<file path="config.mk">
export PLATFORM = ihp-sg13g2
export DESIGN_NAME = timer_sequencer_flat
export DESIGN_NICKNAME = d
export VERILOG_FILES = /design/src/rtl/timer_sequencer_if.sv /design/src/rtl/timer_sequencer.sv /design/src/flat_wrapper.sv
export SDC_FILE = /design/constraint.sdc
export NUM_CORES = 1
export LEC_CHECK = 0
export ABC_AREA = 1
export BUFFER_PORTS_ARGS = -buffer_cell sg13g2_buf_2
export CORE_MARGIN = 18
export CORE_UTILIZATION = 45
export DETAILED_ROUTE_END_ITERATION = 6
export PLACE_DENSITY = 0.66
export SLEW_MARGIN = 25
export SYNTH_ARGS = -nofsm -noshare
export SYNTH_HDL_FRONTEND = slang
export SYNTH_SLANG_ARGS = --single-unit
</file>
<file path="constraint.sdc">
create_clock -name clk -period 5.45 [get_ports clk]
set_clock_uncertainty 0.15 [all_clocks]
set_input_delay 0.8175 -clock clk [delete_from_list [all_inputs] [get_ports clk]]
set_output_delay 0.8175 -clock clk [all_outputs]
set_load 0.02 [all_outputs]
</file>
<file path="src/rtl/timer_sequencer_if.sv">
// Panel-side handshake bundle for the microwave timer sequencer.
// master drives keypad/panel/timer status; slave is the sequencer.
interface timer_sequencer_if;
  logic       key_valid;
  logic [3:0] key_digit;
  logic       start;
  logic       stop;
  logic       door_closed;
  logic       timer_finished;
  logic       timer_load;
  logic [3:0] timer_in;
  logic       timer_enablen;
  logic       timer_clr;
  logic       heater_on;
  logic       alarm;
  logic [2:0] state;

  modport master (
    output key_valid, key_digit, start, stop,
    output door_closed, timer_finished,
    input  timer_load, timer_in, timer_enablen,
    input  timer_clr, heater_on, alarm, state
  );

  modport slave (
    input  key_valid, key_digit, start, stop,
    input  door_closed, timer_finished,
    output timer_load, timer_in, timer_enablen,
    output timer_clr, heater_on, alarm, state
  );
endinterface

</file>
<file path="src/rtl/timer_sequencer.sv">
// mm:ss down-timer control FSM: digit loading, tick gating, interlocks, alarm.
// Optional TIMER_SEQUENCER_QUICKSTART_EN adds the 00:30 quick-start preset.
module timer_sequencer #(
  parameter int TICK_DIV     = 50_000_000,
  parameter int ALARM_CYCLES = 150_000_000
) (
  input logic               clk,
  input logic               rst,
  timer_sequencer_if.slave  bus
);
  localparam int PW = $clog2(TICK_DIV);
  localparam int AW = $clog2(ALARM_CYCLES + 1);

  typedef enum logic [2:0] {
    S_IDLE  = 3'd0,
    S_ENTRY = 3'd1,
    S_RUN   = 3'd2,
    S_PAUSE = 3'd3,
`ifdef TIMER_SEQUENCER_QUICKSTART_EN
    S_DONE  = 3'd4,
    S_QLOAD = 3'd5
`else
    S_DONE  = 3'd4
`endif
  } state_t;

  state_t          r_state, w_nstate;
  logic [2:0]      r_cnt, w_ncnt;
  logic [PW-1:0]   r_presc, w_npresc;
  logic [AW-1:0]   r_acnt, w_nacnt;
  logic            r_load, w_nload;
  logic [3:0]      r_in, w_nin;
  logic            r_enn, w_nenn;
  logic            r_clr, w_nclr;
  logic            r_heat, r_alarm;
`ifdef TIMER_SEQUENCER_QUICKSTART_EN
  logic            r_qph, w_nqph;
`endif

  logic w_stop, w_start, w_key, w_tc, w_fin, w_ack, w_aend;

  // Priority: stop > door open > start > key
  always_comb begin
    w_stop  = bus.stop;
    w_start = bus.start && !bus.stop && bus.door_closed;
    w_key   = bus.key_valid && !bus.stop && bus.door_closed &&
              !bus.start && (bus.key_digit <= 4'd9);
    w_fin   = bus.timer_finished;
    w_tc    = (r_presc == PW'(TICK_DIV - 1));
    w_ack   = bus.stop || bus.start || bus.key_valid;
    w_aend  = (r_acnt == AW'(ALARM_CYCLES - 1));
  end

  always_comb begin
    w_nstate = r_state;
    w_ncnt   = r_cnt;
    w_npresc = r_presc;
    w_nacnt  = r_acnt;
    w_nload  = 1'b0;
    w_nin    = 4'd0;
    w_nenn   = 1'b1;
    w_nclr   = 1'b0;
`ifdef TIMER_SEQUENCER_QUICKSTART_EN
    w_nqph   = r_qph;
`endif
    unique case (r_state)
      S_IDLE: begin
        if (w_start && !w_fin) begin
          w_nstate = S_RUN;
`ifdef TIMER_SEQUENCER_QUICKSTART_EN
        end else if (w_start && w_fin) begin
          w_nstate = S_QLOAD;
          w_nload  = 1'b1;
          w_nin    = 4'd3;
          w_nqph   = 1'b0;
`endif
        end else if (w_key) begin
          w_nstate = S_ENTRY;
          w_nload  = 1'b1;
          w_nin    = bus.key_digit;
          w_ncnt   = 3'd1;
        end
      end
      S_ENTRY: begin
        if (w_stop) begin
          w_nstate = S_IDLE;
          w_nclr   = 1'b1;
          w_ncnt   = 3'd0;
          w_npresc = '0;
        end else if (w_start) begin
          if (!w_fin) w_nstate = S_RUN;
        end else if (w_key && r_cnt < 3'd4) begin
          w_nload = 1'b1;
          w_nin   = bus.key_digit;
          w_ncnt  = r_cnt + 3'd1;
        end
      end
      S_RUN: begin
        if (w_stop || !bus.door_closed) begin
          w_nstate = S_PAUSE;
        end else if (w_fin) begin
          w_nstate = S_DONE;
        end else begin
          w_npresc = w_tc ? '0 : r_presc + 1'b1;
          w_nenn   = !w_tc;
        end
      end
      S_PAUSE: begin
        if (w_stop) begin
          w_nstate = S_IDLE;
          w_nclr   = 1'b1;
          w_ncnt   = 3'd0;
          w_npresc = '0;
        end else if (w_start) begin
          w_nstate = S_RUN;
        end
      end
      S_DONE: begin
        if (w_ack || w_aend) begin
          w_nstate = S_IDLE;
          w_ncnt   = 3'd0;
          w_npresc = '0;
          w_nacnt  = '0;
        end else begin
          w_nacnt = r_acnt + 1'b1;
        end
      end
`ifdef TIMER_SEQUENCER_QUICKSTART_EN
      S_QLOAD: begin
        if (w_stop || !bus.door_closed) begin
          w_nstate = S_IDLE;
          w_nclr   = 1'b1;
          w_nqph   = 1'b0;
        end else if (!r_qph) begin
          w_nload = 1'b1;
          w_nin   = 4'd0;
          w_nqph  = 1'b1;
        end else begin
          w_nstate = S_RUN;
          w_nqph   = 1'b0;
        end
      end
`endif
      default: w_nstate = S_IDLE;
    endcase
  end

  always_ff @(posedge clk) begin
    if (rst) begin
      r_state <= S_IDLE;
      r_cnt   <= 3'd0;
      r_presc <= '0;
      r_acnt  <= '0;
      r_load  <= 1'b0;
      r_in    <= 4'd0;
      r_enn   <= 1'b1;
      r_clr   <= 1'b0;
      r_heat  <= 1'b0;
      r_alarm <= 1'b0;
`ifdef TIMER_SEQUENCER_QUICKSTART_EN
      r_qph   <= 1'b0;
`endif
    end else begin
      r_state <= w_nstate;
      r_cnt   <= w_ncnt;
      r_presc <= w_npresc;
      r_acnt  <= w_nacnt;
      r_load  <= w_nload;
      r_in    <= w_nin;
      r_enn   <= w_nenn;
      r_clr   <= w_nclr;
      r_heat  <= (w_nstate == S_RUN);
      r_alarm <= (w_nstate == S_DONE);
`ifdef TIMER_SEQUENCER_QUICKSTART_EN
      r_qph   <= w_nqph;
`endif
    end
  end

  assign bus.timer_load    = r_load;
  assign bus.timer_in      = r_in;
  assign bus.timer_enablen = r_enn;
  assign bus.timer_clr     = r_clr;
  assign bus.heater_on     = r_heat;
  assign bus.alarm         = r_alarm;
  assign bus.state         = r_state;
endmodule

</file>
<file path="src/flat_wrapper.sv">
// flat-port wrapper written by rule: the top's interface ports become plain ports
module timer_sequencer_flat 
#(
  parameter int TICK_DIV     = 50_000_000,
  parameter int ALARM_CYCLES = 150_000_000
)
  (clk, rst, bus_key_valid, bus_key_digit, bus_start, bus_stop, bus_door_closed, bus_timer_finished, bus_timer_load, bus_timer_in, bus_timer_enablen, bus_timer_clr, bus_heater_on, bus_alarm, bus_state);
  timer_sequencer_if bus_i ();
  input logic clk;
  input logic rst;
  input wire logic [$bits(bus_i.key_valid)-1:0] bus_key_valid;
  input wire logic [$bits(bus_i.key_digit)-1:0] bus_key_digit;
  input wire logic [$bits(bus_i.start)-1:0] bus_start;
  input wire logic [$bits(bus_i.stop)-1:0] bus_stop;
  input wire logic [$bits(bus_i.door_closed)-1:0] bus_door_closed;
  input wire logic [$bits(bus_i.timer_finished)-1:0] bus_timer_finished;
  output wire logic [$bits(bus_i.timer_load)-1:0] bus_timer_load;
  output wire logic [$bits(bus_i.timer_in)-1:0] bus_timer_in;
  output wire logic [$bits(bus_i.timer_enablen)-1:0] bus_timer_enablen;
  output wire logic [$bits(bus_i.timer_clr)-1:0] bus_timer_clr;
  output wire logic [$bits(bus_i.heater_on)-1:0] bus_heater_on;
  output wire logic [$bits(bus_i.alarm)-1:0] bus_alarm;
  output wire logic [$bits(bus_i.state)-1:0] bus_state;
  assign bus_i.key_valid = bus_key_valid;
  assign bus_i.key_digit = bus_key_digit;
  assign bus_i.start = bus_start;
  assign bus_i.stop = bus_stop;
  assign bus_i.door_closed = bus_door_closed;
  assign bus_i.timer_finished = bus_timer_finished;
  assign bus_timer_load = bus_i.timer_load;
  assign bus_timer_in = bus_i.timer_in;
  assign bus_timer_enablen = bus_i.timer_enablen;
  assign bus_timer_clr = bus_i.timer_clr;
  assign bus_heater_on = bus_i.heater_on;
  assign bus_alarm = bus_i.alarm;
  assign bus_state = bus_i.state;
  timer_sequencer #(.TICK_DIV(TICK_DIV), .ALARM_CYCLES(ALARM_CYCLES)) u_core (.clk(clk), .rst(rst), .bus(bus_i));
endmodule
</file>
<file path="ihp-sg13g2_excerpts/config.mk">
# Excerpt of ihp-sg13g2/config.mk
# The design's config.mk overrides what is set with ?=.
export DONT_USE_CELLS += \
sg13g2_lgcp_1 \
sg13g2_sighold \
sg13g2_slgcp_1 \
sg13g2_dfrbp_2
export CORE_MARGIN ?= 17.5
export PLACE_DENSITY ?= 0.65
export MIN_ROUTING_LAYER    ?= Metal2
export MAX_ROUTING_LAYER    ?= Metal5
</file>
<file path="ihp-sg13g2_excerpts/tech.lef">
# Excerpt of ihp-sg13g2/lef/sg13g2_tech.lef
LAYER Metal2
  TYPE ROUTING ;
  DIRECTION VERTICAL ;
  PITCH 0.48 ;
  WIDTH 0.20 ;
END Metal2
LAYER Metal3
  TYPE ROUTING ;
  DIRECTION HORIZONTAL ;
  PITCH 0.42 ;
  WIDTH 0.20 ;
END Metal3
LAYER Metal4
  TYPE ROUTING ;
  DIRECTION VERTICAL ;
  PITCH 0.48 ;
  WIDTH 0.20 ;
END Metal4
LAYER Metal5
  TYPE ROUTING ;
  DIRECTION HORIZONTAL ;
  PITCH 0.42 ;
  WIDTH 0.20 ;
END Metal5
# Excerpt of ihp-sg13g2/lef/sg13g2_stdcell.lef
SITE CoreSite
  CLASS CORE ;
  SIZE 0.48 BY 3.78 ;
END CoreSite
</file>
<file path="ihp-sg13g2_excerpts/setRC.tcl">
# Excerpt of ihp-sg13g2/setRC.tcl
# Resistance in kohm and capacitance in pF, per um of wire. Final timing uses extracted values instead.
set_layer_rc -layer Metal2 -resistance 2.53519E-03 -capacitance 1.69121E-04
set_layer_rc -layer Metal3 -resistance 1.54329E-03 -capacitance 1.82832E-04
set_layer_rc -layer Metal4 -resistance 6.31424E-04 -capacitance 1.66454E-04
set_layer_rc -layer Metal5 -resistance 6.84051E-04 -capacitance 8.57431E-05
set_wire_rc -signal -resistance 2.07259E-03 -capacitance 1.73072E-04
set_wire_rc -clock -resistance 2.48603E-03 -capacitance 1.44812E-04
</file>
<file path="ihp-sg13g2_excerpts/cells.lib">
/* Parts of the Liberty data used for synthesis and timing (excerpt, values as in the source).
   Cells: for some kinds of gate, the type with the most total area after synthesis of run 1. Some
   cells of the worst setup path after layout of run 1 are included. Some of that path's arcs have
   their delay table, with only the index points near the path's slews and loads. Where several
   tables fit an arc's edges, the slowest sets its delay; tables that set no delay on this path are
   left out. Other cells, attributes and tables are omitted. */
/* ihp-sg13g2/lib/sg13g2_stdcell_typ_1p20V_25C.lib */
library (sg13g2_stdcell_typ_1p20V_25C) {
  delay_model : table_lookup;
  capacitive_load_unit (1,pf);
  leakage_power_unit : "1pW";
  time_unit : "1ns";
  voltage_unit : "1V";
  nom_temperature : 25;
  nom_voltage : 1.2;
  operating_conditions (sg13g2_stdcell_typ_1p20V_25C) {
    process : 1;
    temperature : 25;
    voltage : 1.2;
  }
  lu_table_template (TIMING_DELAY_7x7ds1) {
    variable_1 : input_net_transition;
    variable_2 : total_output_net_capacitance;
  }
  cell (sg13g2_a21oi_1) {
    area : 9.072;
    cell_leakage_power : 114.477;
    pin (Y) {
      direction : "output";
      function : "!((A1*A2)+B1)";
      max_capacitance : 0.3;
    }
    pin (A1) {
      direction : "input";
      capacitance : 0.00301392;
    }
    pin (A2) {
      direction : "input";
      capacitance : 0.00304949;
    }
    pin (B1) {
      direction : "input";
      capacitance : 0.00287829;
    }
  }
  cell (sg13g2_a221oi_1) {
    area : 14.5152;
    pin (Y) {
      direction : "output";
      function : "!((A1*A2)+(B1*B2)+C1)";
      max_capacitance : 0.3;
      timing () {
        related_pin : "B1";
        timing_sense : negative_unate;
        timing_type : combinational;
        when : "(A1 * !A2 * B2 * !C1)";
        cell_rise (TIMING_DELAY_7x7ds1) {
          index_1 ("0.0186, 0.0966");
          index_2 ("0.001, 0.0234");
          values ( \
            "0.0954356, 0.296232", \
            "0.122105, 0.32595" \
          );
        }
      }
    }
    pin (A1) {
      direction : "input";
      capacitance : 0.00296655;
    }
    pin (A2) {
      direction : "input";
      capacitance : 0.00300247;
    }
    pin (B1) {
      direction : "input";
      capacitance : 0.00292453;
    }
    pin (B2) {
      direction : "input";
      capacitance : 0.00302059;
    }
    pin (C1) {
      direction : "input";
      capacitance : 0.0028559;
    }
  }
  cell (sg13g2_dfrbpq_1) {
    area : 48.9888;
    cell_leakage_power : 510.516;
    pin (Q) {
      direction : "output";
      function : "IQ";
      max_capacitance : 0.3;
      timing () {
        related_pin : "CLK";
        timing_sense : non_unate;
        timing_type : rising_edge;
        cell_rise (TIMING_DELAY_7x7ds1) {
          index_1 ("0.0186, 0.0966");
          index_2 ("0.001, 0.0234");
          values ( \
            "0.156312, 0.221556", \
            "0.193883, 0.259702" \
          );
        }
      }
    }
    pin (CLK) {
      direction : "input";
      capacitance : 0.00276968;
    }
    pin (D) {
      direction : "input";
      capacitance : 0.00141962;
    }
    pin (RESET_B) {
      direction : "input";
      capacitance : 0.00508666;
    }
    ff (IQ,IQN) {
      clear : "RESET_B'";
      clocked_on : "CLK";
      next_state : "D";
    }
  }
  cell (sg13g2_inv_1) {
    area : 5.4432;
    cell_leakage_power : 63.0032;
    pin (Y) {
      direction : "output";
      function : "!(A)";
      max_capacitance : 0.3;
      timing () {
        related_pin : "A";
        timing_sense : negative_unate;
        timing_type : combinational;
        cell_fall (TIMING_DELAY_7x7ds1) {
          index_1 ("0.0186, 0.0966");
          index_2 ("0.001, 0.0234");
          values ( \
            "0.0198838, 0.0721482", \
            "0.0396842, 0.11785" \
          );
        }
      }
    }
    pin (A) {
      direction : "input";
      capacitance : 0.00286745;
    }
  }
  cell (sg13g2_nand2_1) {
    area : 7.2576;
    cell_leakage_power : 81.2456;
    pin (Y) {
      direction : "output";
      function : "!(A*B)";
      max_capacitance : 0.3;
      timing () {
        related_pin : "A";
        timing_sense : negative_unate;
        timing_type : combinational;
        cell_fall (TIMING_DELAY_7x7ds1) {
          index_1 ("0.0966, 0.174, 0.3294");
          index_2 ("0.001, 0.0234");
          values ( \
            "0.0529312, 0.165599", \
            "0.0657727, 0.201198", \
            "0.083334, 0.257155" \
          );
        }
      }
    }
    pin (A) {
      direction : "input";
      capacitance : 0.00288593;
    }
    pin (B) {
      direction : "input";
      capacitance : 0.00297812;
    }
  }
  cell (sg13g2_nand2_2) {
    area : 10.8864;
    pin (Y) {
      direction : "output";
      function : "!(A*B)";
      max_capacitance : 0.6;
      timing () {
        related_pin : "A";
        timing_sense : negative_unate;
        timing_type : combinational;
        cell_fall (TIMING_DELAY_7x7ds1) {
          index_1 ("0.174, 0.3294");
          index_2 ("0.001, 0.0468");
          values ( \
            "0.0604594, 0.205843", \
            "0.0763355, 0.262417" \
          );
        }
      }
    }
    pin (A) {
      direction : "input";
      capacitance : 0.00559162;
    }
    pin (B) {
      direction : "input";
      capacitance : 0.00571313;
    }
  }
  cell (sg13g2_nand3_1) {
    area : 9.072;
    pin (Y) {
      direction : "output";
      function : "!(A*B*C)";
      max_capacitance : 0.3;
      timing () {
        related_pin : "A";
        timing_sense : negative_unate;
        timing_type : combinational;
        cell_rise (TIMING_DELAY_7x7ds1) {
          index_1 ("0.0186, 0.0966, 0.174");
          index_2 ("0.039, 0.0648, 0.108");
          values ( \
            "0.132626, 0.204086, 0.323584", \
            "0.176997, 0.248766, 0.368561", \
            "0.216295, 0.290763, 0.410918" \
          );
        }
      }
    }
    pin (A) {
      direction : "input";
      capacitance : 0.00287977;
    }
    pin (B) {
      direction : "input";
      capacitance : 0.00300949;
    }
    pin (C) {
      direction : "input";
      capacitance : 0.00297917;
    }
  }
  cell (sg13g2_nor2_1) {
    area : 7.2576;
    cell_leakage_power : 82.9235;
    pin (Y) {
      direction : "output";
      function : "!(A+B)";
      max_capacitance : 0.3;
    }
    pin (A) {
      direction : "input";
      capacitance : 0.00304068;
    }
    pin (B) {
      direction : "input";
      capacitance : 0.00291906;
    }
  }
  cell (sg13g2_nor4_1) {
    area : 10.8864;
    pin (Y) {
      direction : "output";
      function : "!(A+B+C+D)";
      max_capacitance : 0.3;
      timing () {
        related_pin : "A";
        timing_sense : negative_unate;
        timing_type : combinational;
        cell_rise (TIMING_DELAY_7x7ds1) {
          index_1 ("0.0186, 0.0966, 0.174");
          index_2 ("0.001, 0.0234");
          values ( \
            "0.11587, 0.382602", \
            "0.141161, 0.408673", \
            "0.158012, 0.427982" \
          );
        }
      }
    }
    pin (A) {
      direction : "input";
      capacitance : 0.00298675;
    }
    pin (B) {
      direction : "input";
      capacitance : 0.003003;
    }
    pin (C) {
      direction : "input";
      capacitance : 0.00297233;
    }
    pin (D) {
      direction : "input";
      capacitance : 0.00283259;
    }
  }
}
</file>
# Word-level counts from Yosys, hierarchy flattened
# Index checks and enable logic that the tools add are counted.
word_totals:
  register_bits: 69
  latch_bits: 0
  ram_bits: 0
  romBits: 0
  inputBits: 11
  out_inout_bits: 12
  word_cells: 98
  n_memories: 0
classes:
  n_addsub: 3
  n_mul: 0
  div_mod_pow: 0
  magnitude_cmp: 2
  n_eq_ne: 17
  shift: 0
  n_mux: 39
  bitwise_logic: 2
  reduce_logical: 25
op_table:
  columns: ["cell", "count"]
  rows:
  - ["2-to-1 mux 26 bit", 5]
  - ["case mux 26 bit (3 select lines)", 1]
  - ["2-to-1 mux 3 bit", 17]
  - ["adder 28 x 1 -> 28 bit, second input constant", 1]
  - ["== test 28 bit, second input constant", 1]
  - ["2-to-1 mux 28 bit", 1]
  - ["adder 26 x 1 -> 26 bit, second input constant", 1]
  - ["== test 26 bit, second input constant", 1]
  - ["2-to-1 mux 4 bit", 5]
  - ["case mux 3 bit (5 select lines)", 1]
  - ["case mux 3 bit (4 select lines)", 1]
  - ["== test 3 x 2 -> 1 bit, second input constant", 3]
  - ["logical AND 1 bit", 8]
  - ["inequality test 2 bit, second input constant", 4]
  - ["case mux 4 bit (2 select lines)", 1]
  - ["AND reduction 7 bit", 1]
  - ["== test 3 bit, second input constant", 2]
  - ["2-to-1 mux 1 bit", 6]
  - ["inequality test 2 x 1 -> 1 bit, second input constant", 3]
  - ["logical NOT 1 bit", 5]
  - ["AND reduction 5 bit", 1]
  - ["less-or-equal comparator 4 bit, second input constant", 1]
  - ["logical OR 1 bit", 4]
  - ["nonzero test 4 bit", 1]
  - ["other kinds (11)", 13]

# Longest topological paths before layout
# Gate-level depths: netlist of run 1.
logic_depth:
  word_depth: 10
  depth_mapped: 16
  depth_no_buf: 16

# Least setup slack after synthesis of run 1
# OpenSTA, ideal clock, no wires.
synth_path:
  path_type: "in2reg"
  from: "input bus_stop"
  to: "register u_core.r_presc[16]"
  setup_ps: 138
  t_arrival_ps: 1918
  t_required_ps: 5162
  setup_slack_ps: 3244
  cell_stages: 13
  path_buffers: 0
  path_cell_list: "inv_1 nand2_1 inv_1 a21oi_1 nor3_1 nand2_2 nor2_1 nand2_1 nor2b_1 nand3_1 nor2_1 nand2_1 a221oi_1"
synth_via:
  elab_chain_len: 5
  word_cells_on_any_way: 8
  classes_between: "eq/ne (3); reduce/logical (5)"
synth_lines:
  columns: ["element", "line", "rtl"]
  rows:
  - ["start: declaration", "flat_wrapper.sv:14", "input wire logic [$bits(bus_i.stop)-1:0] bus_stop;"]
  - ["logical OR 1 bit (2 in a row)", "timer_sequencer.sv:50", "w_ack = bus.stop || bus.start || bus.key_valid;"]
  - ["logical OR 1 bit", "timer_sequencer.sv:119", "if (w_ack || w_aend) begin"]
  - ["inequality test 2 x 1 -> 1 bit (no source line)", null, null]
  - ["AND reduction 5 bit (no source line) (*)", null, null]
  - ["end signal: assignment", "timer_sequencer.sv:166", "r_presc <= w_npresc;"]
  - ["end: declaration", "timer_sequencer.sv:29", "logic [PW-1:0] r_presc, w_npresc;"]
# Mark *: on every way between the ends. The rest lies on a longest branch, timed or not.
# A chain may end at the register's enable or synchronous reset.

# Worst setup path in the final report of run 1
layout_path:
  from: "register u_core.r_acnt[20]"
  to: "register u_core.r_presc[16]"
layout_via:
  elab_chain_len: 4
layout_lines:
  columns: ["element", "line", "rtl"]
  rows:
  - ["start: declaration", "timer_sequencer.sv:30", "logic [AW-1:0] r_acnt, w_nacnt;"]
  - ["start signal: assignment", "timer_sequencer.sv:167", "r_acnt <= w_nacnt;"]
  - ["== test 28 bit", "timer_sequencer.sv:51", "w_aend = (r_acnt == AW'(ALARM_CYCLES - 1));"]
  - ["logical OR 1 bit", "timer_sequencer.sv:119", null]
  - ["inequality test 2 x 1 -> 1 bit (no source line)", null, null]
  - ["AND reduction 5 bit (no source line)", null, null]
# No other way between the ends.

# Use of the excerpt's cells after synthesis of run 1
synth_cells_by_type:
  columns: ["cell_type", "count", "total_area_um2"]
  rows:
  - ["dfrbpq_1", 68, 3331.2]
  - ["nand2_1", 62, 450.0]
  - ["inv_1", 73, 397.4]
  - ["a21oi_1", 40, 362.9]
  - ["nor2_1", 50, 362.9]
  - ["nand3_1", 26, 235.9]
  - ["nor4_1", 11, 119.8]
  - ["a221oi_1", 5, 72.6]
  - ["nand2_2", 1, 10.9]
  - ["types not in the excerpt (17)", 118, 1161.0]
  - ["all cells", 454, 6504.4]

# Worst setup path after layout of run 1, arc by arc
# With extracted wires. A load is pins plus wire; the timer also models wire resistance, so a delay can differ from the table's value at that load.
layout_path_start:
  path_type: "reg2reg"
  launch_clock_arrival_ns: 0.3231
layout_arcs:
  columns: ["cell_type", "pins", "edges", "wire_delay_in_ns", "input_slew_ns", "fanout", "load_pF", "arc_delay_ns", "t_out_ns"]
  rows:
  - ["dfrbpq_1", "CLK to Q", "rise to rise", 0.0000, 0.0330, 5, 0.0208, 0.2208, 0.5438]
  - ["inv_1", "A to Y", "rise to fall", 0.0002, 0.0917, 2, 0.0075, 0.0607, 0.6047]
  - ["nor4_1", "A to Y", "fall to rise", 0.0000, 0.0416, 3, 0.0137, 0.2742, 0.8789]
  - ["nand3_1", "A to Y", "rise to fall", 0.0002, 0.2768, 1, 0.0056, 0.1401, 1.0192]
  - ["nor4_1", "D to Y", "fall to rise", 0.0001, 0.1085, 1, 0.0067, 0.1682, 1.1874]
  - ["nand2b_1", "B to Y", "rise to fall", 0.0001, 0.1753, 1, 0.0100, 0.1250, 1.3125]
  - ["nand3_1", "A to Y", "fall to rise", 0.0002, 0.0851, 6, 0.0406, 0.1744, 1.4871]
  - ["nand2_2", "A to Y", "rise to fall", 0.0005, 0.1818, 8, 0.0380, 0.1800, 1.6676]
  - ["nor2_1", "B to Y", "fall to rise", 0.0006, 0.1537, 3, 0.0126, 0.1506, 1.8188]
  - ["nand2_1", "A to Y", "rise to fall", 0.0001, 0.1365, 2, 0.0085, 0.1011, 1.9200]
  - ["nor2b_1", "A to Y", "fall to rise", 0.0000, 0.0768, 3, 0.0119, 0.1212, 2.0412]
  - ["nand3_1", "A to Y", "rise to fall", 0.0001, 0.1192, 1, 0.0033, 0.0900, 2.1314]
  - ["nor2_1", "B to Y", "fall to rise", 0.0000, 0.0680, 3, 0.0122, 0.1200, 2.2514]
  - ["nand2_1", "A to Y", "rise to fall", 0.0001, 0.1204, 2, 0.0089, 0.0988, 2.3503]
  - ["a221oi_1", "B1 to Y", "fall to rise", 0.0001, 0.0760, 1, 0.0035, 0.1376, 2.4880]
layout_path_end:
  t_arrival_ns: 2.4880
  t_required_ns: 5.4845
  setup_slack_ns: 2.9965

==> metrics.md, run 1 <==
| Metric | Value |
|---|---|
| Outcome | finished with violations |
| Failing checks | max-fanout violations |
| Worst path slowest cell | nor4_1 |
| PwrDens | 141.8 nW/um2 |
| Most frequent CP cell | nand3_1 |
| Total gr overflow | 0 |
| Fin crit share | 0.4502 |
| Synth warn | 1 |
| Top_reg_cell synth | dfrbpq_1 |
| Post-CTS setup repair buffer count | 0 |
| Final setup TNS | 0 ns |
| Element type at the critical path end | register |
| Post-route insts no fill | 575 |
| Max Freq | 0.4076 GHz |
| Die W | 156.2 um |
| DRC Markers | 0 |
| Worst-Skew Late Latency | 0.33 ns |
| Required @ worst endpoint | 5.48 ns |
| Max Cap Viol | 0 |
| Mean post-synth cell area | 14.33 um2 |
| Min-delay worst type | reg2reg |
| CP startpoint kind | register |
| Synthesized flop and latch total | 68 |
| NumNets Final | 576 |
| First-pass GRT wire length | 18,120 um |
| # port buffers | 22 |
| FF-to-FF path depth | 14 |
| DP Area | 7210 um2 |
| Final Worst Setup Slack | 2.996 ns |
| Critical setup path kind | reg2reg |
| Cell area after synthesis | 6505 um2 |
| Die area | 24,410 um2 |
| CP max FO | 8 |
| Largest net degree at the start of global routing | 17 |
| Placed cell count | 546 |
| Max-fanout violation count | 1 |
| Leakage power | 421.8 nW |
| Total Routing Usage GR | 0.06375 |
| Hold path depth | 2 |
| Synth Instances | 454 |
| Initial DRC count | 154 |
| Diodes inserted | 0 |
| Vias per cell | 5.569 |
| Delay-heaviest family, CP | simple AND/OR/NAND/NOR gates |
| Slew headroom | 0.8610 |
| Final core occ | 0.5475 |
| Clock buffer depth | 2 |
| Number of global-route vias before repair | 3,164 |
| Final instance area | 7668 um2 |
| Root buf cell | buf_4 |
| WP buf/inv | 1 |
| Share of cells above drive strength 1 | 0.08522 |
| Synth cell types | 26 |
| Hold buffer count at cts | 0 |
| Routed WL | 10,680 um |
| H-tree levels | 4 |
| Rows | 31 |
| Initial antenna violation count | 0 |
| Area grow syn2layout | 17.88% |
| Tapcells | 0 |
| Clk slew on worst S/H paths | 0.03 ns |
| I/O pins | 23 |
| Via count | 3,202 |
| Pre-CTS setup slack | 2.865 ns |
| CP cell instances | inv_1 > nor4_1 > nand3_1 > nor4_1 > nand2b_1 > nand3_1 > nand2_2 > nor2_1 > nand2_1 > nor2b_1 > nand3_1 > nor2_1 > nand2_1 > a221oi_1 |
| Worst VDD drop | 0.002221 V |
| Worst path max stage delay | 0.27 ns |
| DRT Pass-1 Iters | 5 |
| Sequential share of the synthesized area | 0.5121 |
| Final setup fails | 0 |
| Die height | 156.2 um |
| Levels on crit path | 14 |
| Final Hold Vio Count | 0 |
| Resize count post-CTS | 0 |
| Clock sink total | 68 |
| Fin crit period | 2.454 ns |
| Wire per inst | 18.57 um |
| Fill cells | 793 |
| Routability cong. | 0.4355 |
| RSZ-0062 raised after global routing | false |
| Final slew viol count | 0 |
| Tightest Pin Transition | 0.3485 ns |
| Total clock buffers created by CTS | 17 |
| Initial core utilization | 0.4644 |
| HPWL Detailed | 8232 um |
| TritonCTS clock tree | built |
| CP Data Arrival Time | 2.49 ns |
| Post-route ant nets | 0 |
| Core area | 14,010 um2 |
==> metrics by stage <==
step / power [mW] / hold WS (ns)
floorplan: 0.7110 / 0.1146
global placement: 0.7220 / 0.1305
detailed placement: 0.7221 / 0.1331
CTS: 1.096 / 0.1423
global route: 1.125 / 0.1538
finish: 1.087 / 0.1400
==> flip-flops by register name (all words and copies together) (netlist names) <==
name,count
u_core.bus.alarm,1
u_core.bus.heater_on,1
u_core.bus.state,2
u_core.bus.timer_clr,1
u_core.bus.timer_enablen,1
u_core.bus.timer_in,4
u_core.bus.timer_load,1
u_core.r_acnt,28
u_core.r_cnt,3
u_core.r_presc,26
==> layout by cell type (no fill, tap or decap) <==
master / count
inv_1: 85
dfrbpq_1: 68
tiehi: 68
nand2_1: 62
nor2_1: 50
a21oi_1: 40
nor3_1: 40
nand3_1: 26
buf_2: 22
buf_8: 16
o21ai_1: 15
buf_1: 15
nand4_1: 14
nor4_1: 11
nor3_2: 7
nand2b_1: 6
a22oi_1: 5
a221oi_1: 5
nor2b_1: 5
and2_1: 4
and3_1: 3
nand3b_1: 2
inv_2: 1
nand2_2: 1
nor2_2: 1
a21o_1: 1
xnor2_1: 1
buf_4: 1
==> worst min-delay path, cell delays in order, from the launching register on <==
cell and delay (ns):
dfrbpq_1 0.18, a21oi_1 0.05, nor3_1 0.03
==> path summary, 6_finish.rpt <==
check,startpoint,endpoint,slack (ns)
worst min register to register,u_core.r_presc[3]$_SDFFE_PP0P_,u_core.r_presc[3]$_SDFFE_PP0P_,0.14
worst max register to register,u_core.r_acnt[20]$_SDFFE_PP0P_,u_core.r_presc[16]$_SDFFE_PP0P_,3.00
worst max-delay path,u_core.r_acnt[20]$_SDFFE_PP0P_,u_core.r_presc[16]$_SDFFE_PP0P_,3.00
worst min-delay path,u_core.r_presc[3]$_SDFFE_PP0P_,u_core.r_presc[3]$_SDFFE_PP0P_,0.14
==> synthesized netlist by cell type, drive strengths merged, types with 6 or more instances <==
library cell  instances  share of area
nand2b                6         0.0084
nand4                14          0.023
nor4                 11          0.018
nand2                63          0.071
inv                  74          0.062
nand3                26          0.036
buf                  12          0.014
nor2                 51          0.057
o21ai                15          0.021
dfrbpq               68           0.51
a21oi                40          0.056
nor3                 47          0.073
==> kinds of logic (layout without fill, tap and decap cells) <==
family / after synthesis / after routing / share of synthesized area
flip-flops: 68 / 68 / 0.5121
AO/OA/AOI/OAI: 66 / 66 / 0.09816
XOR/XNOR: 1 / 1 / 0.002232
buffers and inverters: 86 / 140 / 0.07587
AND/OR/NAND/NOR: 232 / 232 / 0.3105
other: 1 / 68 / 0.001116
==> final cells by class <==
cell class / count / area (um2) / area share
Clock buffer: 17 / 391.9 / 0.05111
Clock inverter: 12 / 65.32 / 0.008519
Inverter: 74 / 404.6 / 0.05277
Multi-Input combinational cell: 299 / 2673 / 0.3486
Sequential cell: 68 / 3331 / 0.4345
Tie cell: 68 / 493.5 / 0.06436
Timing Repair Buffer: 37 / 308.4 / 0.04023
==> report_power, final <==
group	internal, mW	switching [mW]
Clock	0.227	0.144
Combinational	0.00966	0.0258
Sequential	0.679	0.00181
==> metal layers <==
metal,routed length (um),vias up,global-route usage
Metal1,-,1732,-
Metal2,5281,1401,0.1554
Metal3,4991,66,0.1043
Metal4,380,3,0.0009420
Metal5,26,-,0
Power figures use the tool's default switching activity.
==> inputs of run 2 (changes only) <==
Clock period 5.45 ns to 2.5 ns, I/O delays scaled along.
==> run 2 against run 1 <==
The flow still finishes with violations (max-fanout violations). Critical path type unchanged. Power increased by 120%. Combinational power increased by 120%. Hold slack got worse by 0.088 ns. Final cell count increased by 1.4%. Sequential power increased by 120%. Critical endpoint is now u_core.r_acnt[25]$_SDFFE_PP0P_. Register-to-register slack got worse by 2.8 ns. Utilization increased by 0.49 points. Via count increased by 0.56%.
==> metrics.md, run 2 (synthesized netlist as in run 1, its figures left out) <==
| Metric | Value |
|---|---|
| Outcome | finished with violations |
| Failing checks | max-fanout violations |
| Worst r2r dst | u_core.r_acnt[25]$_SDFFE_PP0P_ |
| Initial core utilization | 0.4644 (unchanged) |
| Max-fanout violation count | 1 (unchanged) |
| Core area | 14,010 um2 (unchanged) |
| Fin crit period | 2.277 ns (-0.1768 ns) |
| Final slew viol count | 0 (unchanged) |
| Hold Slack | 0.05153 ns (-0.08846 ns) |
| Total gr overflow | 0 (unchanged) |
| Resize count post-CTS | 0 (unchanged) |
| Pre-CTS setup slack | 0.2271 ns (-2.638 ns) |
| CP max FO | 5 (-3) |
| DRC Markers | 0 (unchanged) |
| Post-route ant nets | 0 (unchanged) |
| Die height | 156.2 um (unchanged) |
| Max FFs per register | 28 (unchanged) |
| Clock sink total | 68 (unchanged) |
| Critical setup path kind | reg2reg |
| Combinational power share | 0.033 (about the same) |
| Setup crit end | u_core.r_acnt[25]$_SDFFE_PP0P_ |
| Clock buffer depth | 2 (unchanged) |
| CP Data Arrival Time | 2.33 ns (-0.16 ns) |
| Crit. Startpoint | u_core.r_acnt[1]$_SDFFE_PP0P_ |
| Min-delay worst type | in2reg |
| Area grow syn2layout | 18.94% |
| Share of cells above drive strength 1 | 0.08919 (+0.003976) |
| TritonCTS clock tree | built |
| Internal power | 1.997 mW (+120%) |
| Required @ worst endpoint | 2.55 ns (-2.93 ns) |
| Initial antenna violation count | 0 (unchanged) |
| Routability cong. | 0.4475 (+2.8%) |
| Final Worst Setup Slack | 0.2233 ns (-2.773 ns) |
| Initial DRC count | 134 (-13%) |
| Final setup fails | 0 (unchanged) |
| Diodes inserted | 0 (unchanged) |
| Max Freq | 0.4392 GHz (+7.8%) |
| Vias per cell | 5.523 (-0.82%) |
| Rows | 31 (unchanged) |
| Worst VDD drop | 0.007478 V (+240%) |
| RSZ-0062 raised after global routing | true |
| DP Area | 7241 um2 (+0.43%) |
| PwrDens | 306.6 nW/um2 (+120%) |
| Most common cell after layout, fill and taps aside | inv_1 |
| Seq pwr share | 0.626 (about the same) |
| Multi-input logic area | 2673 um2 (unchanged) |
| Reg area | 3331 um2 (unchanged) |
| Most flops, register | u_core.r_acnt |
| Leakage power | 414.2 nW (-1.8%) |
| Die area | 24,410 um2 (unchanged) |
| Switching fraction of total power | 0.1578 (about the same) |
| # port buffers | 22 (unchanged) |
| H-tree levels | 4 (unchanged) |
| Final Total Pwr | 2.372 mW (+120%) |
| Clk slew on worst S/H paths | 0.03 ns (about the same) |
| Final instance area | 7737 um2 (+0.90%) |
| Via count | 3,220 (+0.56%) |
| Total clock buffers created by CTS | 17 (unchanged) |
| FF-to-FF path depth | 13 (-1) |
| HPWL Detailed | 8225 um (about the same) |
| Largest net degree at the start of global routing | 17 (unchanged) |
| RR Startpoint | u_core.r_acnt[1]$_SDFFE_PP0P_ |
| Final Hold Vio Count | 0 (unchanged) |
| DRT Pass-1 Iters | 4 (-1) |
| Fin crit share | 0.9107 (+0.4605) |
| Placed cell count | 550 (+0.73%) |
| Number of global-route vias before repair | 3,141 (-0.73%) |
| I/O pins | 23 (unchanged) |
| Fill cells | 814 (+2.6%) |
| Root buf cell | buf_4 |
| Element type at the critical path end | register |
| Total Routing Usage GR | 0.06445 (+0.0007000) |
| Max Cap Viol | 0 (unchanged) |
| Post-route insts no fill | 583 (+1.4%) |
| First-pass GRT wire length | 18,280 um (+0.87%) |
| Wire per inst | 18.54 um (-0.18%) |
| Worst-Skew Late Latency | 0.33 ns (about the same) |
| Slew headroom | 0.8780 (+0.01698) |
| Clk network pwr share | 0.341 (about the same) |
| Reg-to-reg slack, setup | 0.22 ns (-2.77 ns) |
| Tightest Pin Transition | 0.3059 ns (-0.04257 ns) |
| Routed WL | 10,810 um (+1.2%) |
| Die W | 156.2 um (unchanged) |
| CP startpoint kind | register |
| NumNets Final | 584 (+1.4%) |
| Switching power | 374.3 uW (+120%) |
| Tapcells | 0 (unchanged) |
| Most frequent cells in the layout | 85 x inv_1, 68 x dfrbpq_1, 68 x tiehi |
[run 2: worst min-delay path by stage]
stage	endpoint	slack [ns]	startpoint	cells past startpoint
floorplan	u_core.r_presc[21]$_SDFFE_PP0P_	0.11	u_core.r_presc[21]$_SDFFE_PP0P_	2
global placement	u_core.r_presc[21]$_SDFFE_PP0P_	0.13	u_core.r_presc[21]$_SDFFE_PP0P_	2
detailed placement	u_core.r_presc[21]$_SDFFE_PP0P_	0.13	u_core.r_presc[21]$_SDFFE_PP0P_	2
CTS	u_core.bus.timer_in[0]$_SDFF_PP0_	0.03	bus_key_digit[0]	2
global route	u_core.bus.timer_in[0]$_SDFF_PP0_	0.02	bus_key_digit[0]	2
finish	u_core.bus.timer_in[0]$_SDFF_PP0_	0.05	bus_key_digit[0]	2
[run 2: repair_timing]
action / CTS / global route
setup endpoints to repair: 0 / 4
setup buffers: 0 / 4
hold buffers: 0 / 0
[run 2: final cells by class]
type	count	area share
multi-input cells	299	0.3455
flip-flops and latches	68	0.4306
inverters	74	0.05230
tie cells	68	0.06379
clock inverters	12	0.008443
repair buffers	45	0.04878
clock buffers	17	0.05066
[run 2: critical path, stage by stage (launching register included)]
cell,delay (ns)
dfrbpq_1,0.22
nand3_1,0.17
nor3_2,0.15
nand4_1,0.21
nor3_2,0.14
nand4_1,0.22
nor3_2,0.15
nand4_1,0.14
buf_4,0.11
nor3_1,0.14
nand2_1,0.10
nand2_1,0.06
nand3b_1,0.10
a21oi_1,0.08
[run 2: power by group through the flow]
stage / Combinational [mW] / Clock, mW / Sequential, mW
3_5_place_dp: 0.0771 / 0 / 1.50
6_report: 0.0783 / 0.810 / 1.48
4_1_cts: 0.0775 / 0.829 / 1.48
3_3_place_gp: 0.0768 / 0 / 1.50
2_1_floorplan: 0.0504 / 0 / 1.50
5_1_grt: 0.0902 / 0.881 / 1.48
[run 2: routing by layer]
layer   track usage  wire (um)  part of all wire
Metal5            0          0                 0
Metal4            0        352             0.033
Metal3       0.1043       4978              0.46
Metal2       0.1596       5477              0.51
[run 2: per-stage QoR]
step	TNS, ns	util
finish	0	0.5524
global route	-0.02697	0.5524
CTS	0	0.5497
detailed placement	0	0.5170
global placement	0	0.5170
floorplan	0	-
==> inputs of run 3 (changes only) <==
Settings changed: CORE_ASPECT_RATIO set to 0.8.
==> run 3 against run 2 <==
The flow still finishes with violations (max-fanout violations). Sequential power is essentially flat. Sequential share of layout area shrank 0.96 points. Via count grew 3.0%. Power grew 0.21%. Global-route usage shrank 0.083 points. Routed wire length grew 5.5%. Die area grew 0.22%. Final area grew 2.3%. Flip-flop and latch count is the same. Non-clock buffer count grew 24. Hold slack lost 0.0079 ns. First-iteration DRC count grew 40%. Largest power group unchanged.
==> metrics.md, run 3 (synthesized netlist as in run 1, its figures left out) <==
| Metric | Value |
|---|---|
| Outcome | finished with violations |
| Failing checks | max-fanout violations |
| Via count | 3,315 (+3.0%) |
| Most frequent cells in the layout | 85 x inv_1, 68 x dfrbpq_1, 68 x tiehi |
| Rows | 28 (-9.7%) |
| Clk slew on worst S/H paths | 0.03 ns (about the same) |
| Critical setup path kind | reg2reg |
| Max-fanout violation count | 1 (unchanged) |
| # port buffers | 22 (unchanged) |
| DP Area | 7247 um2 (about the same) |
| Initial antenna violation count | 0 (unchanged) |
| Number of global-route vias before repair | 3,226 (+2.7%) |
| Clock buffer depth | 2 (unchanged) |
| Leakage power | 419.2 nW (+1.2%) |
| Worst-Skew Late Latency | 0.33 ns (about the same) |
| TritonCTS clock tree | built |
| Tapcells | 0 (unchanged) |
| DRT Pass-1 Iters | 4 (unchanged) |
| Required @ worst endpoint | 2.55 ns (about the same) |
| Max FFs per register | 28 (unchanged) |
| DRC Markers | 0 (unchanged) |
| Max Cap Viol | 0 (unchanged) |
| Slew headroom | 0.8485 (-0.02945) |
| Max Freq | 0.4136 GHz (-5.8%) |
| Total clock buffers created by CTS | 17 (unchanged) |
| Hold buffer count at cts | 0 (unchanged) |
| Most common cell after layout, fill and taps aside | inv_1 |
| Min-delay worst type | in2reg |
| Final Worst Setup Slack | 0.08243 ns (-0.1408 ns) |
| PwrDens | 300.4 nW/um2 (-2.0%) |
| Wire per inst | 18.78 um (+1.3%) |
| Final setup fails | 0 (unchanged) |
| CP max FO | 5 (unchanged) |
| Core area | 14,170 um2 (+1.2%) |
| Vias per cell | 5.461 (-1.1%) |
| Final slew viol count | 0 (unchanged) |
| Final Hold Vio Count | 0 (unchanged) |
| Resize count post-CTS | 0 (unchanged) |
| Post-CTS setup repair buffer count | 0 (unchanged) |
| Area grow syn2layout | 21.65% |
| Final Total Pwr | 2.377 mW (+0.21%) |
| Largest net degree at the start of global routing | 17 (unchanged) |
| Fin crit share | 0.9670 (+0.05633) |
| Post-route ant nets | 0 (unchanged) |
| CP Data Arrival Time | 2.46 ns (+0.13 ns) |
| Initial core utilization | 0.4589 (-0.005529) |
| Die W | 170.4 um (+9.1%) |
| Die height | 143.5 um (-8.1%) |
| Initial DRC count | 187 (+40%) |
| Total gr overflow | 0 (unchanged) |
| Root buf cell | buf_4 |
| H-tree levels | 4 (unchanged) |
| HPWL Detailed | 8406 um (+2.2%) |
| Pre-CTS setup slack | 0.1436 ns (-0.08349 ns) |
| Worst VDD drop | 0.003605 V (-52%) |
| Routed WL | 11,400 um (+5.5%) |
| Reg-to-reg slack, setup | 0.08 ns (-0.14 ns) |
| NumNets Final | 608 (+4.1%) |
| First-pass GRT wire length | 17,940 um (-1.9%) |
| Share of cells above drive strength 1 | 0.08731 (-0.001879) |
| I/O pins | 23 (unchanged) |
| Hold Slack | 0.04359 ns (-0.007944 ns) |
| Element type at the critical path end | register |
| Final instance area | 7913 um2 (+2.3%) |
| Routability cong. | 0.4397 (-1.7%) |
| Total Routing Usage GR | 0.06362 (-0.0008304) |
| Most flops, register | u_core.r_acnt |
| Diodes inserted | 0 (unchanged) |
| Die area | 24,460 um2 (+0.22%) |
| Fin crit period | 2.418 ns (+0.1408 ns) |
| Clock sink total | 68 (unchanged) |
| CP startpoint kind | register |
| Tightest Pin Transition | 0.3797 ns (+0.07385 ns) |
-- run 3: worst max-delay path, cell delays in order (launching register included) --
cell	delay [ns]
dfrbpq_1	0.22
nand3_1	0.15
nor3_2	0.16
nand4_1	0.15
buf_2	0.12
buf_1	0.07
buf_1	0.08
buf_1	0.07
buf_1	0.07
buf_1	0.07
buf_1	0.07
buf_1	0.06
buf_1	0.07
buf_1	0.07
buf_1	0.06
buf_1	0.06
buf_1	0.06
buf_1	0.08
buf_1	0.07
buf_1	0.06
buf_1	0.06
buf_1	0.06
buf_1	0.07
a221oi_1	0.13
-- run 3: path summary, 6_finish.rpt --
path                                        to                           start  depth (start not counted)
max              u_core.r_acnt[8]$_SDFFE_PP0P_   u_core.r_acnt[1]$_SDFFE_PP0P_                         23
min          u_core.bus.timer_in[0]$_SDFF_PP0_                bus_key_digit[0]                          2
min reg2reg     u_core.r_presc[3]$_SDFFE_PP0P_  u_core.r_presc[3]$_SDFFE_PP0P_                          2
max reg2reg      u_core.r_acnt[8]$_SDFFE_PP0P_   u_core.r_acnt[1]$_SDFFE_PP0P_                         23
-- run 3: area by class of cell --
class | count | area (um2)
timing repair buffer | 69 | 553.4
inverter | 74 | 404.6
multi-input combinational | 299 | 2673
tie | 68 | 493.5
clock inverter | 12 | 65.32
clock buffer | 17 | 391.9
fill | 797 | 6261
sequential | 68 | 3331
-- run 3: report_power, final --
group | total (mW) | internal [mW] | switching, mW
Combinational | 0.0794 | 0.0220 | 0.0573
Sequential | 1.48 | 1.48 | 0.00443
Clock | 0.814 | 0.496 | 0.317
-- run 3: metrics by stage --
step / std cells / TNS, ns / utilization
floorplan: 521 / 0 / -
global placement: 551 / 0 / 0.5113
detailed placement: 551 / 0 / 0.5113
CTS: 580 / 0 / 0.5435
global route: 607 / -0.06626 / 0.5582
finish: 607 / 0 / 0.5582
-- run 3: routing by layer --
layer	global-route usage	wire length [um]
Metal3	0.1141	5522
Metal4	0	179
Metal5	0	0
Metal2	0.1435	5700
